--- config.mk ---
export PLATFORM = ihp-sg13g2
export DESIGN_NAME = fifo_read_seq_flat
export DESIGN_NICKNAME = d
export VERILOG_FILES = /design/src/rtl/fifo_read_seq_if.sv /design/src/rtl/fifo_read_seq.sv /design/src/flat_wrapper.sv
export SDC_FILE = /design/constraint.sdc
export NUM_CORES = 1
export LEC_CHECK = 0
export BUFFER_PORTS_ARGS = -buffer_cell sg13g2_buf_2
export CAP_MARGIN = 20
export CELL_PAD_IN_SITES_DETAIL_PLACEMENT = 0
export CELL_PAD_IN_SITES_GLOBAL_PLACEMENT = 2
export CORE_UTILIZATION = 39
export CTS_CLUSTER_SIZE = 5
export DETAILED_ROUTE_END_ITERATION = 10
export PLACE_DENSITY_LB_ADDON = 0.1
export SLEW_MARGIN = 15
export SYNTH_ARGS = -nofsm -noshare
export SYNTH_HDL_FRONTEND = slang
export SYNTH_SLANG_ARGS = --single-unit
--- constraint.sdc ---
create_clock -name i_clk -period 1.7 [get_ports i_clk]
set_input_delay 0.51 -clock i_clk [delete_from_list [all_inputs] [get_ports i_clk]]
set_output_delay 0.51 -clock i_clk [all_outputs]
set_load 0.03 [all_outputs]
--- src/rtl/fifo_read_seq_if.sv ---
// Handshake bundle between fifo_read_seq and its command source, FIFO buffer and PE array.
// slave is the sequencer's view; master is the view of everything around it.
interface fifo_read_seq_if #(
  parameter int Size   = 12,
  parameter int DWd    = 16,
  parameter int InsNum = 16,
  parameter int RepWd  = 4,
  parameter int AWd    = $clog2(Size)
);
  logic                  i_cmd_valid;
  logic                  o_cmd_ready;
  logic [AWd-1:0]        i_cmd_len;
  logic [RepWd-1:0]      i_cmd_rep;
  logic [AWd-1:0]        i_cmd_pop;
  logic [AWd:0]          i_fifo_count;
  logic                  o_fifo_read;
  logic [AWd-1:0]        o_fifo_raddr;
  logic                  o_fifo_pop;
  logic                  o_fifo_lastpix;
  logic [InsNum*DWd-1:0] i_fifo_rdata;
  logic                  i_fifo_rvalid;
  logic [InsNum*DWd-1:0] o_data;
  logic                  o_valid;
  logic                  i_ready;
  logic                  o_last;
  logic                  o_done;

  modport slave (
    input  i_cmd_valid, i_cmd_len, i_cmd_rep, i_cmd_pop, i_fifo_count,
           i_fifo_rdata, i_fifo_rvalid, i_ready,
    output o_cmd_ready, o_fifo_read, o_fifo_raddr, o_fifo_pop, o_fifo_lastpix,
           o_data, o_valid, o_last, o_done
  );

  modport master (
    output i_cmd_valid, i_cmd_len, i_cmd_rep, i_cmd_pop, i_fifo_count,
           i_fifo_rdata, i_fifo_rvalid, i_ready,
    input  o_cmd_ready, o_fifo_read, o_fifo_raddr, o_fifo_pop, o_fifo_lastpix,
           o_data, o_valid, o_last, o_done
  );
endinterface

--- src/rtl/fifo_read_seq.sv ---
// Read-side sequencer: replays a window of FIFO entries rep times into a 2-entry skid buffer,
// then pops. Optional stall counter output o_stall_cnt is enabled by FIFORDSEQ_PERF_EN.
module fifo_read_seq #(
  parameter int Size   = 12,
  parameter int DWd    = 16,
  parameter int InsNum = 16,
  parameter int RepWd  = 4,
  parameter int AWd    = $clog2(Size)
) (
  input  logic              i_clk,
  input  logic              i_rst,
  fifo_read_seq_if.slave    bus
`ifdef FIFORDSEQ_PERF_EN
  ,
  output logic [15:0]       o_stall_cnt
`endif
);
  localparam int DatW = InsNum * DWd;
  localparam logic [AWd:0] SizeW = Size[AWd:0];

  typedef enum logic [2:0] {S_IDLE, S_WAIT, S_READ, S_DRAIN, S_POP, S_DONE} state_e;

  function automatic logic [AWd-1:0] wrap_add(input logic [AWd-1:0] a, input logic [AWd-1:0] b);
    logic [AWd:0] s;
    s = {1'b0, a} + {1'b0, b};
    if (s >= SizeW) s = s - SizeW;
    return s[AWd-1:0];
  endfunction

  state_e           state_q, state_d;
  logic [AWd-1:0]   len_q, len_d, pop_len_q, pop_len_d, base_q, base_d;
  logic [AWd-1:0]   idx_q, idx_d, pop_cnt_q, pop_cnt_d;
  logic [RepWd-1:0] rep_q, rep_d, pass_q, pass_d;
  logic             infl_q, infl_d, infl_last_q, infl_last_d;
  logic [1:0]       cnt_q, cnt_d;
  logic             head_q, head_d, tail_q, tail_d;
  logic [DatW-1:0]  mem_q [2];
  logic             mem_last_q [2];

  logic             rd, lastpix, pop, done, take, push, room, end_pass, final_pass, valid;
  logic [2:0]       occ;

  assign valid      = (cnt_q != 2'd0);
  assign take       = valid && bus.i_ready;
  // Late returns from reads issued before a reset have no in-flight slot and are dropped.
  assign push       = bus.i_fifo_rvalid && infl_q;
  assign occ        = {1'b0, cnt_q} - {2'b00, take} + {2'b00, infl_q};
  assign room       = (occ < 3'd2);
  assign end_pass   = (idx_q == len_q - AWd'(1));
  assign final_pass = (pass_q == rep_q - RepWd'(1));

  always_comb begin
    state_d   = state_q;
    len_d     = len_q;
    rep_d     = rep_q;
    pop_len_d = pop_len_q;
    base_d    = base_q;
    idx_d     = idx_q;
    pass_d    = pass_q;
    pop_cnt_d = pop_cnt_q;
    rd        = 1'b0;
    lastpix   = 1'b0;
    pop       = 1'b0;
    done      = 1'b0;
    unique case (state_q)
      S_IDLE: begin
        if (bus.i_cmd_valid) begin
          len_d     = bus.i_cmd_len;
          rep_d     = (bus.i_cmd_rep == '0) ? RepWd'(1) : bus.i_cmd_rep;
          pop_len_d = bus.i_cmd_pop;
          state_d   = S_WAIT;
        end
      end
      S_WAIT: begin
        idx_d  = '0;
        pass_d = '0;
        if (bus.i_fifo_count >= {1'b0, len_q}) state_d = S_READ;
      end
      S_READ: begin
        if (room) begin
          rd = 1'b1;
          if (end_pass) begin
            lastpix = 1'b1;
            idx_d   = '0;
            if (final_pass) state_d = S_DRAIN;
            else            pass_d  = pass_q + RepWd'(1);
          end else begin
            idx_d = idx_q + AWd'(1);
          end
        end
      end
      S_DRAIN: begin
        if (cnt_q == 2'd0 && !infl_q) begin
          pop_cnt_d = '0;
          state_d   = (pop_len_q == '0) ? S_DONE : S_POP;
        end
      end
      S_POP: begin
        pop       = 1'b1;
        base_d    = wrap_add(base_q, AWd'(1));
        pop_cnt_d = pop_cnt_q + AWd'(1);
        if (pop_cnt_q == pop_len_q - AWd'(1)) state_d = S_DONE;
      end
      S_DONE: begin
        done    = 1'b1;
        state_d = S_IDLE;
      end
      default: state_d = S_IDLE;
    endcase
  end

  always_comb begin
    infl_d      = rd;
    infl_last_d = rd && end_pass && final_pass;
    cnt_d       = cnt_q + {1'b0, push} - {1'b0, take};
    head_d      = take ? ~head_q : head_q;
    tail_d      = push ? ~tail_q : tail_q;
  end

  always_ff @(posedge i_clk or posedge i_rst) begin
    if (i_rst) begin
      state_q     <= S_IDLE;
      len_q       <= '0;
      rep_q       <= '0;
      pop_len_q   <= '0;
      base_q      <= '0;
      idx_q       <= '0;
      pass_q      <= '0;
      pop_cnt_q   <= '0;
      infl_q      <= 1'b0;
      infl_last_q <= 1'b0;
      cnt_q       <= '0;
      head_q      <= 1'b0;
      tail_q      <= 1'b0;
    end else begin
      state_q     <= state_d;
      len_q       <= len_d;
      rep_q       <= rep_d;
      pop_len_q   <= pop_len_d;
      base_q      <= base_d;
      idx_q       <= idx_d;
      pass_q      <= pass_d;
      pop_cnt_q   <= pop_cnt_d;
      infl_q      <= infl_d;
      infl_last_q <= infl_last_d;
      cnt_q       <= cnt_d;
      head_q      <= head_d;
      tail_q      <= tail_d;
    end
  end

  // Skid buffer storage: read data lands here one cycle after the strobe.
  always_ff @(posedge i_clk) begin
    if (push) begin
      mem_q[tail_q]      <= bus.i_fifo_rdata;
      mem_last_q[tail_q] <= infl_last_q;
    end
  end

  assign bus.o_cmd_ready    = (state_q == S_IDLE);
  assign bus.o_fifo_read    = rd;
  assign bus.o_fifo_raddr   = wrap_add(base_q, idx_q);
  assign bus.o_fifo_pop     = pop;
  assign bus.o_fifo_lastpix = lastpix;
  assign bus.o_valid        = valid;
  assign bus.o_data         = valid ? mem_q[head_q] : '0;
  assign bus.o_last         = valid && mem_last_q[head_q];
  assign bus.o_done         = done;

`ifdef FIFORDSEQ_PERF_EN
  logic [15:0] stall_q, stall_d;

  always_comb begin
    stall_d = stall_q;
    if (state_q == S_IDLE && bus.i_cmd_valid)
      stall_d = '0;
    else if (((valid && !bus.i_ready) || state_q == S_WAIT) && stall_q != 16'hFFFF)
      stall_d = stall_q + 16'd1;
  end

  always_ff @(posedge i_clk or posedge i_rst) begin
    if (i_rst) stall_q <= '0;
    else       stall_q <= stall_d;
  end

  assign o_stall_cnt = stall_q;
`endif
endmodule

--- src/flat_wrapper.sv ---
// flat-port wrapper written by rule: the top's interface ports become plain ports
module fifo_read_seq_flat 
#(
  parameter int Size   = 12,
  parameter int DWd    = 16,
  parameter int InsNum = 16,
  parameter int RepWd  = 4,
  parameter int AWd    = $clog2(Size)
)
  (i_clk, i_rst, bus_i_cmd_valid, bus_i_cmd_len, bus_i_cmd_rep, bus_i_cmd_pop, bus_i_fifo_count, bus_i_fifo_rdata, bus_i_fifo_rvalid, bus_i_ready, bus_o_cmd_ready, bus_o_fifo_read, bus_o_fifo_raddr, bus_o_fifo_pop, bus_o_fifo_lastpix, bus_o_data, bus_o_valid, bus_o_last, bus_o_done);
  fifo_read_seq_if #(.Size(Size), .DWd(DWd), .InsNum(InsNum), .RepWd(RepWd), .AWd(AWd)) bus_i ();
  input  logic i_clk;
  input  logic i_rst;
  input wire logic [$bits(bus_i.i_cmd_valid)-1:0] bus_i_cmd_valid;
  input wire logic [$bits(bus_i.i_cmd_len)-1:0] bus_i_cmd_len;
  input wire logic [$bits(bus_i.i_cmd_rep)-1:0] bus_i_cmd_rep;
  input wire logic [$bits(bus_i.i_cmd_pop)-1:0] bus_i_cmd_pop;
  input wire logic [$bits(bus_i.i_fifo_count)-1:0] bus_i_fifo_count;
  input wire logic [$bits(bus_i.i_fifo_rdata)-1:0] bus_i_fifo_rdata;
  input wire logic [$bits(bus_i.i_fifo_rvalid)-1:0] bus_i_fifo_rvalid;
  input wire logic [$bits(bus_i.i_ready)-1:0] bus_i_ready;
  output wire logic [$bits(bus_i.o_cmd_ready)-1:0] bus_o_cmd_ready;
  output wire logic [$bits(bus_i.o_fifo_read)-1:0] bus_o_fifo_read;
  output wire logic [$bits(bus_i.o_fifo_raddr)-1:0] bus_o_fifo_raddr;
  output wire logic [$bits(bus_i.o_fifo_pop)-1:0] bus_o_fifo_pop;
  output wire logic [$bits(bus_i.o_fifo_lastpix)-1:0] bus_o_fifo_lastpix;
  output wire logic [$bits(bus_i.o_data)-1:0] bus_o_data;
  output wire logic [$bits(bus_i.o_valid)-1:0] bus_o_valid;
  output wire logic [$bits(bus_i.o_last)-1:0] bus_o_last;
  output wire logic [$bits(bus_i.o_done)-1:0] bus_o_done;
  assign bus_i.i_cmd_valid = bus_i_cmd_valid;
  assign bus_i.i_cmd_len = bus_i_cmd_len;
  assign bus_i.i_cmd_rep = bus_i_cmd_rep;
  assign bus_i.i_cmd_pop = bus_i_cmd_pop;
  assign bus_i.i_fifo_count = bus_i_fifo_count;
  assign bus_i.i_fifo_rdata = bus_i_fifo_rdata;
  assign bus_i.i_fifo_rvalid = bus_i_fifo_rvalid;
  assign bus_i.i_ready = bus_i_ready;
  assign bus_o_cmd_ready = bus_i.o_cmd_ready;
  assign bus_o_fifo_read = bus_i.o_fifo_read;
  assign bus_o_fifo_raddr = bus_i.o_fifo_raddr;
  assign bus_o_fifo_pop = bus_i.o_fifo_pop;
  assign bus_o_fifo_lastpix = bus_i.o_fifo_lastpix;
  assign bus_o_data = bus_i.o_data;
  assign bus_o_valid = bus_i.o_valid;
  assign bus_o_last = bus_i.o_last;
  assign bus_o_done = bus_i.o_done;
  fifo_read_seq #(.Size(Size), .DWd(DWd), .InsNum(InsNum), .RepWd(RepWd), .AWd(AWd)) u_core (.i_clk(i_clk), .i_rst(i_rst), .bus(bus_i));
endmodule
==> results of run 1 <==
-- worst max-delay path, cell delays in order, from the launching register on --
cell and delay, ns:
dfrbpq_2 0.20, nor2_2 0.07, o21ai_1 0.10, buf_1 0.09
nor2_2 0.07, buf_1 0.08, nand3_1 0.09, nor2b_1 0.10
o21ai_1 0.04, buf_2 0.15
-- flip-flops by register name, indices dropped and copies added (netlist names) --
name                flops
u_core.base_q           4
u_core.state_q          3
u_core.infl_q           1
u_core.pop_len_q        4
u_core.tail_q           1
u_core.len_q            4
u_core.idx_q            4
u_core.infl_last_q      1
u_core.pop_cnt_q        4
u_core.rep_q            4
u_core.pass_q           4
u_core.mem_last_q       2
u_core.mem_q          512
u_core.cnt_q            2
u_core.head_q           1
-- worst min path at each step --
stage / start / end / slack [ns] / cells past startpoint
2_1_floorplan: u_core.pop_cnt_q[3] / u_core.pop_cnt_q[3] / 0.27 / 1
3_3_place_gp: u_core.pop_cnt_q[3] / u_core.pop_cnt_q[3] / 0.29 / 1
3_5_place_dp: u_core.pop_cnt_q[3] / u_core.pop_cnt_q[3] / 0.29 / 1
4_1_cts: bus_i_fifo_rdata[40] / u_core.mem_q[0][40] / 0.28 / 2
5_1_grt: bus_i_fifo_rdata[247] / u_core.mem_q[1][247] / 0.25 / 2
6_report: u_core.pop_cnt_q[3] / u_core.pop_cnt_q[3] / 0.30 / 1
-- layout by cell type, fill, tap and decap left out, types with 15 or more instances in the layout --
cell      instances
mux2_1          529
buf_1           153
nor2_1           15
a21oi_1          41
nand2_2          33
nand2_1         249
nand2b_1        268
o21ai_1          25
buf_16          228
dfrbpq_1        542
buf_4            28
inv_1            15
buf_2           368
buf_8           293
a21oi_2         238
tiehi           514
-- area by class of cell --
class | count | area [sq um]
Clock buffer | 130 | 5875
Clock inverter | 1 | 5.443
Fill cell | 5848 | 46790
Inverter | 18 | 108.9
Multi-Input combinational cell | 1508 | 19630
Sequential cell | 551 | 27010
Tie cell | 514 | 3730
Timing Repair Buffer | 940 | 16230
-- routing by layer --
metal / GRT usage [%] / vias to the layer above / part of all wire (%)
Metal5: 0 / - / 0.0079
Metal4: 0.02283 / 4 / 0.94
Metal3: 16.68 / 169 / 46
Metal2: 22.86 / 8656 / 53
Metal1: - / 10470 / -
-- where the power goes --
group	switching, mW	internal [mW]	total, mW
Combinational	9.98	15.0	25.0
Sequential	2.30	26.3	28.6
Clock	4.66	11.0	15.7
-- cells by family (layout without fill, tap and decap cells) --
kind of cell    count (synthesis)  count (layout)  share of synthesized area (%)
simple gates                  636             636                          11.27
flops                         551             551                          57.30
mux                           529             529                          20.37
compound gates                325             325                          6.447
buf+inv                       207            1089                          4.044
xor+xnor                       18              18                         0.5546
other cells                     1             514                        0.01541
-- per-stage QoR --
| stage | utilization (%) | setup TNS (ns) | total power [mW] | setup slack, ns |
|---|---|---|---|---|
| floorplan | - | 0 | 39.38 | 0.07448 |
| global placement | 47.73 | 0 | 44.56 | 0.07631 |
| detailed placement | 47.76 | -2.721 | 44.92 | -0.1305 |
| CTS | 56.22 | -25.46 | 64.43 | -0.1934 |
| global route | 60.81 | -53.13 | 71.98 | -0.3034 |
| finish | 60.81 | -6.597 | 69.26 | -0.1435 |
-- what timing repair did --
| item | in CTS | in global routing |
|---|---|---|
| gates resized for setup | 566 | 623 |
| endpoints found under the setup margin | 262 | 269 |
| pin swaps | 88 | 154 |
| hold buffers | 0 | 0 |
| setup buffers | 31 | 59 |
| cloned | 0 | 0 |
==> qor.yml, run 1 <==
antenna_cells_inserted: 0
failed_checks: "max-fanout violations, negative setup slack"
leakage_nw: 3688
critical_path_class: "reg2out"
setup_viol: 204
clock_latency_at_the_later_pin_of_the_worst_skew_pair_ns: 0.35
final_number_of_max_transition_violations: 0
ys_top_cells_by_count: "551 x dfrbpq_1, 529 x mux2_1, 280 x nand2_1"
grt_antenna_before_repair: 0
groute.usage.overall_pct: 9.761
wl_microns: 114000
num-nets-final: 3939
drv_fanout: 1
cts.reportedPaths.clkPinSlew_ns: 0.02
worst-r2r-setup-slack_ns: 0.18
place.gp.congestion: 0.6017
wl_per_cell_microns: 31.12
first_pass_grt_wire_length_microns: 164000
power_density_mw_per_mm2: 954.1
cts_inserted_buffers: 128
tap_cells: 0
holdCritPathClass: "reg2reg"
grt-ovfl-total: 0
postSynth.topFlopCell: "dfrbpq_1"
finalNonFillerCells: 3662
floorplan.initialDensity_pct: 39.46
post_route_cells_drive_above_1_share_pct: 33.10
vdd_drop_max_mv: 17.51
unrepaired_setup_endpoints_after_global_routing: "yes"
clock_path_buffers: 3
synth_area_per_cell_sq_um: 20.78
avgViaCountPerCell: 5.271
synthDominantCellAreaShare_pct: 57.30
syn_area_sq_mm: 0.04711
htree_num_levels: 4
worstMarginPinSlew_ns: 0.3111
rows: 91
max_clock_freq_ghz: 0.5425
area.growth.synth_to_final_pct: 54.08
post-dp-hpwl_microns: 88520
floorplan.core_area_sq_mm: 0.1194
yosys.cell_count.top_type: "dfrbpq_1"
cts_tree: "done"
synth.area.top_cells: "dfrbpq_1 57%, mux2_1 20%, a21oi_1 5.3%"
chipHeight_microns: 382.6
startpoint_type: "flop"
worst_setup_path_startpoint: "u_core.idx_q[1]"
layout_min_cycle_time_ns: 1.843
synthCells: 2267
worstPathRequired_ns: 1.19
vias: 19300
yosys_register_bits: 551
clock-root-buffer: "buf_16"
end_of_the_worst_register_to_register_path: "u_core.mem_q[0][0]"
metal3RoutedLength_microns: 52190
grt_max_degree: 17
via_count_of_the_first_global_routing_pass: 21100
skew_ns: 0.01903
die_w_microns: 382.6
slew_headroom_pct: 87.59
rr_worst_depth: 8
worst_setup_path_endpoint: "bus_o_fifo_raddr[2]"
dp_cells: 3454
die_area_sq_mm: 0.1464
area_of_placed_instances_sq_mm: 0.05701
detail_route.drc_violations: 0
drt.antenna.violating_nets: 0
final.hold.worst_slack_ns: 0.2997
io_buffers: 544
portion_of_the_post_synthesis_area_used_by_sequential_elements_pct: 57.30
critPathCaptureType: "output pin"
max_cap_violations: 0
status: "finished with violations"
final-hold-violation-count: 0
floorplan.io_pins: 545
synth-warning-count: 1
stdcell_area_sq_mm: 0.07259
timing.final.ws_setup_ns: -0.1435
path_max_fanout: 4
wl_metal2_microns: 60700
drt-pass1-iter-count: 5
timing.rr.start: "u_core.infl_q"
post-route-period-util_pct: 108.4
synth_cell_type_count: 36
synth.largest_area_cell: "dfrbpq_1"
wl_metal4_microns: 1072
clock_sinks: 551
drtIter0Drc: 829
cp.arrival_ns: 1.33
Note: power is estimated with default switching activity, not from simulation.
==> inputs of run 2 (changes only) <==
- REMOVE_ABC_BUFFERS: unset -> 1
==> run 2 against run 1 <==
  * The flow still finishes with violations (max-fanout violations, negative setup slack)
  * Global-route usage hardly changed
  * Clock skew down 0.0059 ns
  * Critical path depth decreased by 2
  * Largest cell class unchanged
  * Setup slack worse by 0.019 ns
  * Sequential power barely moved
  * Via count is 0.56% higher
==> qor.yml, run 2 (synthesis results as in run 1) <==
status: "finished with violations"
failed_checks: "max-fanout violations, negative setup slack"
path_depth: 7  # -2
layout_min_cycle_time_ns: 1.862  # +0.01892 ns
floorplan.io_pins: 545  # unchanged
n_fill_cell: 5757  # -1.6%
rr_worst_depth: 7  # -1
startpoint_type: "flop"
post_cts_hold_buffer_count: 0  # unchanged
holdCritPathClass: "reg2reg"
detail_route.drc_violations: 0  # unchanged
postLayoutCoreUtil_pct: 61.57  # +0.76 points
grt-ovfl-total: 0  # unchanged
drv_fanout: 1  # unchanged
groute.usage.overall_pct: 9.717  # -0.044 points
register_ranked_first_by_flip_flop_count: "u_core.mem_q"
drt-pass1-iter-count: 5  # unchanged
floorplan.initialDensity_pct: 39.46  # unchanged
worst-path-buf-inv: 2  # -1
cts.reportedPaths.clkPinSlew_ns: 0.02  # about the same
worstPathRequired_ns: 1.19  # about the same
critical_path.max_stage_delay_ns: 0.20  # about the same
floorplan.core_area_sq_mm: 0.1194  # unchanged
critPathCaptureType: "output pin"
antenna_cells_inserted: 0  # unchanged
slew_headroom_pct: 87.50  # -0.089 points
setup_viol: 190  # -6.9%
cts_tree: "done"
timing.rr.start: "u_core.len_q[3]"
chipHeight_microns: 382.6  # unchanged
worst_path_max_delay_cell: "dfrbpq_2"
multi_input_gate_area_in_the_final_layout_sq_mm: 0.01968  # +0.25%
avgViaCountPerCell: 5.333  # +1.2%
skew_ns: 0.01313  # -0.005902 ns
unrepaired_setup_endpoints_after_global_routing: "yes"
drtIter0Drc: 862  # +4.0%
wl_per_cell_microns: 30.80  # -1.0%
post-route-period-util_pct: 109.6  # +1.1 points
final_cell_mix: "543 x dfrbpq_1, 529 x mux2_1, 514 x tiehi"
clock-root-buffer: "buf_16"
io_buffers: 544  # unchanged
vdd_drop_max_mv: 13.75  # -21%
clock_sinks: 551  # unchanged
grt_antenna_before_repair: 0  # unchanged
area.growth.synth_to_final_pct: 56.01
largest_register_ffs: 512  # unchanged
post_route_cells_drive_above_1_share_pct: 34.15  # +1.1 points
timing.final.ws_setup_ns: -0.1624  # -0.01892 ns
power_density_mw_per_mm2: 954.5  # about the same
critical_path_class: "reg2out"
tap_cells: 0  # unchanged
worstMarginPinSlew_ns: 0.3133  # +0.002239 ns
drt.antenna.violating_nets: 0  # unchanged
num-nets-final: 3917  # -0.56%
leakage_nw: 3673  # -0.41%
place.gp.congestion: 0.5938  # -1.3%
cts_inserted_buffers: 128  # unchanged
path_max_fanout: 4  # unchanged
rows: 91  # unchanged
cp.arrival_ns: 1.35  # +0.02 ns
worst_setup_path_endpoint: "bus_o_fifo_raddr[3]"
worst-r2r-setup-slack_ns: 0.32  # +0.14 ns
worst_setup_path_startpoint: "u_core.idx_q[1]"
die_w_microns: 382.6  # unchanged
final-hold-violation-count: 0  # unchanged
cp_cell_sequence: "nor2_1 -> o21ai_1 -> and2_2 -> buf_1 -> a21oi_1 -> o21ai_1 -> buf_2"
post-dp-hpwl_microns: 86480  # -2.3%
grt_max_degree: 17  # unchanged
final.hold.worst_slack_ns: 0.2970  # -0.002727 ns
via_count_of_the_first_global_routing_pass: 21170  # +0.32%
die_area_sq_mm: 0.1464  # unchanged
final_number_of_max_transition_violations: 0  # unchanged
clock_path_buffers: 3  # unchanged
htree_num_levels: 4  # unchanged
critPathTopFamily: "compound AO/OA/AOI/OAI gates"
max_clock_freq_ghz: 0.5369  # -1.0%
max_cap_violations: 0  # unchanged
end_of_the_worst_register_to_register_path: "u_core.idx_q[3]"
wl_microns: 112100  # -1.6%
seqCellArea_sq_mm: 0.02701  # about the same
crit_top_cell: "o21ai_1"
first_pass_grt_wire_length_microns: 164100  # about the same
vias: 19410  # +0.56%
final_common_cell: "dfrbpq_1"
clock_latency_at_the_later_pin_of_the_worst_skew_pair_ns: 0.35  # about the same
[run 2: repair_timing]
item	4_1_cts	5_1_grt
resized for setup	952	337
setup endpoints to repair	264	265
setup buffers	58	37
pin swaps	217	105
[run 2: routing by layer]
layer	global-route usage [%]	wire length, microns	up-vias
Metal1	-	-	10430
Metal2	23.78	61390	8769
Metal3	15.81	49460	209
Metal4	0	1242	2
Metal5	0	17	-
[run 2: cell type report]
type | instances | share of cell area [%]
Clock buffer | 130 | 7.993
Clock inverter | 1 | 0.007406
Inverter | 18 | 0.1531
Multi-Input combinational cell | 1508 | 26.77
Sequential cell | 551 | 36.75
Tie cell | 514 | 5.076
Timing Repair Buffer | 918 | 23.25
[run 2: metrics by stage]
step           power (mW)  area [sq um]  setup TNS, ns  setup slack, ns  std cells
2_1_floorplan       40.24         49030       -5097.08           -7.615       2591
3_3_place_gp        44.62         57110        -0.1689         -0.02639       3435
3_5_place_dp        45.00         57110        -0.1533         -0.02539       3436
4_1_cts             67.86         70750         -30.21          -0.2307       3624
5_1_grt             72.93         73500         -40.95          -0.3049       3640
6_report            70.15         73500         -5.469          -0.1624       3640
[run 2: report_power, final]
| part | internal, mW | switching (mW) |
|---|---|---|
| combinational | 15.8 | 10.1 |
| clock | 11.0 | 4.66 |
| sequential | 26.3 | 2.24 |
| total | 53.2 | 17.0 |
[run 2: worst min-delay path by stage]
stage                          startpoint                   end  slack, ns  cells after the start
finish                      u_core.tail_q         u_core.tail_q       0.30                      1
global route         bus_i_fifo_rdata[67]   u_core.mem_q[0][67]       0.25                      2
CTS                 bus_i_fifo_rdata[125]  u_core.mem_q[0][125]       0.27                      2
detailed placement          u_core.tail_q         u_core.tail_q       0.29                      1
global placement            u_core.tail_q         u_core.tail_q       0.29                      1
floorplan             u_core.pop_cnt_q[3]   u_core.pop_cnt_q[3]       0.27                      1
==> inputs of run 3 (changes only) <==
--- a/config.mk
+++ b/config.mk
@@ -12,3 +12,3 @@
 export CORE_UTILIZATION = 39
-export CTS_CLUSTER_SIZE = 5
+export CTS_CLUSTER_SIZE = 8
 export DETAILED_ROUTE_END_ITERATION = 10
--- a/constraint.sdc
+++ b/constraint.sdc
@@ -3,2 +3,2 @@
 set_output_delay 0.51 -clock i_clk [all_outputs]
-set_load 0.03 [all_outputs]
+set_load 0.01 [all_outputs]
==> run 3 against run 2 <==
  * The flow still finishes with violations (max-fanout violations, negative setup slack)
  * Utilization down 4.3 points
  * Critical path depth increased by 1
  * Total power is 11% lower
  * Count of clock-buffer cells in the layout decreased by 33
  * Non-clock buffer count increased by 9
  * Sequential share of layout area grew 2.8 points
==> qor.yml, run 3 (synthesis results as in run 1) <==
power_density_mw_per_mm2: 918.6  # -3.8%
share_seq_of_total_power_pct: 45.5  # +4.8 points
net_switching_power_figure_mw: 14.83  # -13%
htree_num_levels: 4  # unchanged
register_ranked_first_by_flip_flop_count: "u_core.mem_q"
final_cell_mix: "595 x buf_2, 542 x dfrbpq_1, 528 x mux2_1"
num-nets-final: 3884  # -0.84%
clock-root-buffer: "buf_16"
grt_max_degree: 17  # unchanged
die_area_sq_mm: 0.1464  # unchanged
max_clock_freq_ghz: 0.5429  # +1.1%
holdCritStartpoint: "u_core.tail_q"
clock_latency_at_the_later_pin_of_the_worst_skew_pair_ns: 0.34  # about the same
path_max_fanout: 4  # unchanged
vdd_drop_max_mv: 14.81  # +7.7%
floorplan.io_pins: 545  # unchanged
grt_antenna_before_repair: 0  # unchanged
worst-r2r-setup-slack_ns: -0.14  # -0.46 ns
setup_total_negative_slack_ns: -3.060  # +2.409 ns
cell_internal_pwr_mw: 47.93  # -9.9%
area.growth.synth_to_final_pct: 45.05
failed_checks: "max-fanout violations, negative setup slack"
power.total_mw: 62.77  # -11%
n_fill_cell: 6116  # +6.2%
critical_path_class: "reg2out"
cts_tree: "done"
drv_fanout: 1  # unchanged
largest_register_ffs: 512  # unchanged
chipHeight_microns: 382.6  # unchanged
dp_cells: 3422  # -0.41%
finalNonFillerCells: 3616  # -0.66%
multi_input_gate_area_in_the_final_layout_sq_mm: 0.01977  # +0.46%
combinational_share_of_power_pct: 34.8  # -2.1 points
worst_setup_path_startpoint: "u_core.idx_q[0]"
grt-ovfl-total: 0  # unchanged
startpoint_type: "flop"
worstMarginPinSlew_ns: 0.2996  # -0.01375 ns
cts.reportedPaths.clkPinSlew_ns: 0.03  # about the same
cts_inserted_buffers: 86  # -33%
seqCellArea_sq_mm: 0.02701  # about the same
worstPathRequired_ns: 1.19  # about the same
tap_cells: 0  # unchanged
leakage_nw: 3807  # +3.7%
antenna_cells_inserted: 0  # unchanged
vias: 19380  # -0.17%
unrepaired_setup_endpoints_after_global_routing: "yes"
drt-pass1-iter-count: 5  # unchanged
netSwitchingFraction_pct: 23.63  # -0.57 points
max_cap_violations: 0  # unchanged
final.hold.worst_slack_ns: 0.2937  # -0.003265 ns
first_pass_grt_wire_length_microns: 163100  # -0.61%
setup_viol: 80  # -58%
groute.usage.overall_pct: 9.645  # -0.072 points
wl_microns: 111900  # -0.15%
detail_route.drc_violations: 0  # unchanged
floorplan.core_area_sq_mm: 0.1194  # unchanged
critPathCaptureType: "output pin"
final_number_of_max_transition_violations: 0  # unchanged
wl_per_cell_microns: 30.96  # +0.52%
clock_path_buffers: 3  # unchanged
floorplan.initialDensity_pct: 39.46  # unchanged
layout_min_cycle_time_ns: 1.842  # -0.02054 ns
final-hold-violation-count: 0  # unchanged
place.gp.congestion: 0.5895  # -0.72%
timing.rr.start: "u_core.idx_q[0]"
rr_worst_depth: 18  # +11
end_of_the_worst_register_to_register_path: "u_core.pass_q[2]"
hold-path-endpoint: "u_core.tail_q"
rows: 91  # unchanged
avgViaCountPerCell: 5.359  # +0.49%
final_common_cell: "buf_2"
drt.antenna.violating_nets: 0  # unchanged
share_of_total_power_in_the_clock_network_pct: 19.7  # -2.6 points
timing.final.ws_setup_ns: -0.1418  # +0.02054 ns
skew_ns: 0.01077  # -0.002357 ns
status: "finished with violations"
die_w_microns: 382.6  # unchanged
post-route-period-util_pct: 108.3  # -1.2 points
post-dp-hpwl_microns: 87090  # +0.70%
post_route_cells_drive_above_1_share_pct: 34.04  # -0.11 points
holdPathStages: 1  # unchanged
post_cts_hold_buffer_count: 0  # unchanged
holdCritPathClass: "reg2reg"
clock_sinks: 551  # unchanged
cp.arrival_ns: 1.33  # -0.02 ns
slew_headroom_pct: 88.05  # +0.55 points
io_buffers: 544  # unchanged
drtIter0Drc: 859  # -0.35%
preCtsSetupSlack_ns: 0.03205  # +0.05744 ns
via_count_of_the_first_global_routing_pass: 21150  # -0.094%
[run 3: worst max-delay path, cell delays in order, from the launching register on]
cell      delay (ns)
dfrbpq_2        0.19
buf_2           0.08
nand2_2         0.05
o21ai_1         0.14
and2_2          0.16
a21o_1          0.08
a22oi_1         0.06
o21ai_1         0.11
buf_2           0.11
[run 3: timing repair]
item                                    CTS  global route
pin swaps                               174            77
endpoints found under the setup margin  264           269
setup buffers                            62            60
resized for setup                       622           165
[run 3: layout make-up]
class | count | area share, %
tie | 514 | 5.459
sequential | 551 | 39.53
multi-input combinational | 1508 | 28.93
clock buffer | 97 | 6.439
clock inverter | 1 | 0.007966
inverter | 18 | 0.1540
timing repair buffer | 927 | 19.49
[run 3: power groups by stage]
stage	registers [mW]	clock network (mW)	logic [mW]
after detailed placement	28.7	0	14.9
final	28.6	12.4	21.8
after global placement	28.5	0	14.7
after CTS	28.6	12.5	20.6
after global routing	29.0	13.0	23.4
after floorplan	27.9	0	11.7
[run 3: layer usage]
metal | up-vias | wire [microns] | GRT usage (%)
Metal1 | 10330 | - | -
Metal2 | 8848 | 60770 | 23.34
Metal3 | 197 | 49890 | 15.80
Metal4 | 0 | 1276 | 0.1227
Metal5 | - | 0 | 0
[run 3: how the worst max path moves through the flow]
stage / slack, ns / to / cells past startpoint
after floorplan: -7.61 / u_core.mem_last_q[1] / 2
after global placement: 0.04 / bus_o_fifo_lastpix / 6
after detailed placement: 0.03 / u_core.mem_q[0][125] / 7
after CTS: -0.14 / bus_o_fifo_raddr[2] / 7
after global routing: -0.33 / bus_o_fifo_raddr[2] / 8
final: -0.14 / bus_o_fifo_raddr[2] / 8
[run 3: per-stage QoR]
stage               util (%)  cell area [sq um]
floorplan                  -              49030
global placement       47.72              56960
detailed placement     47.72              56960
CTS                    56.06              66920
global route           57.24              68330
finish                 57.24              68330
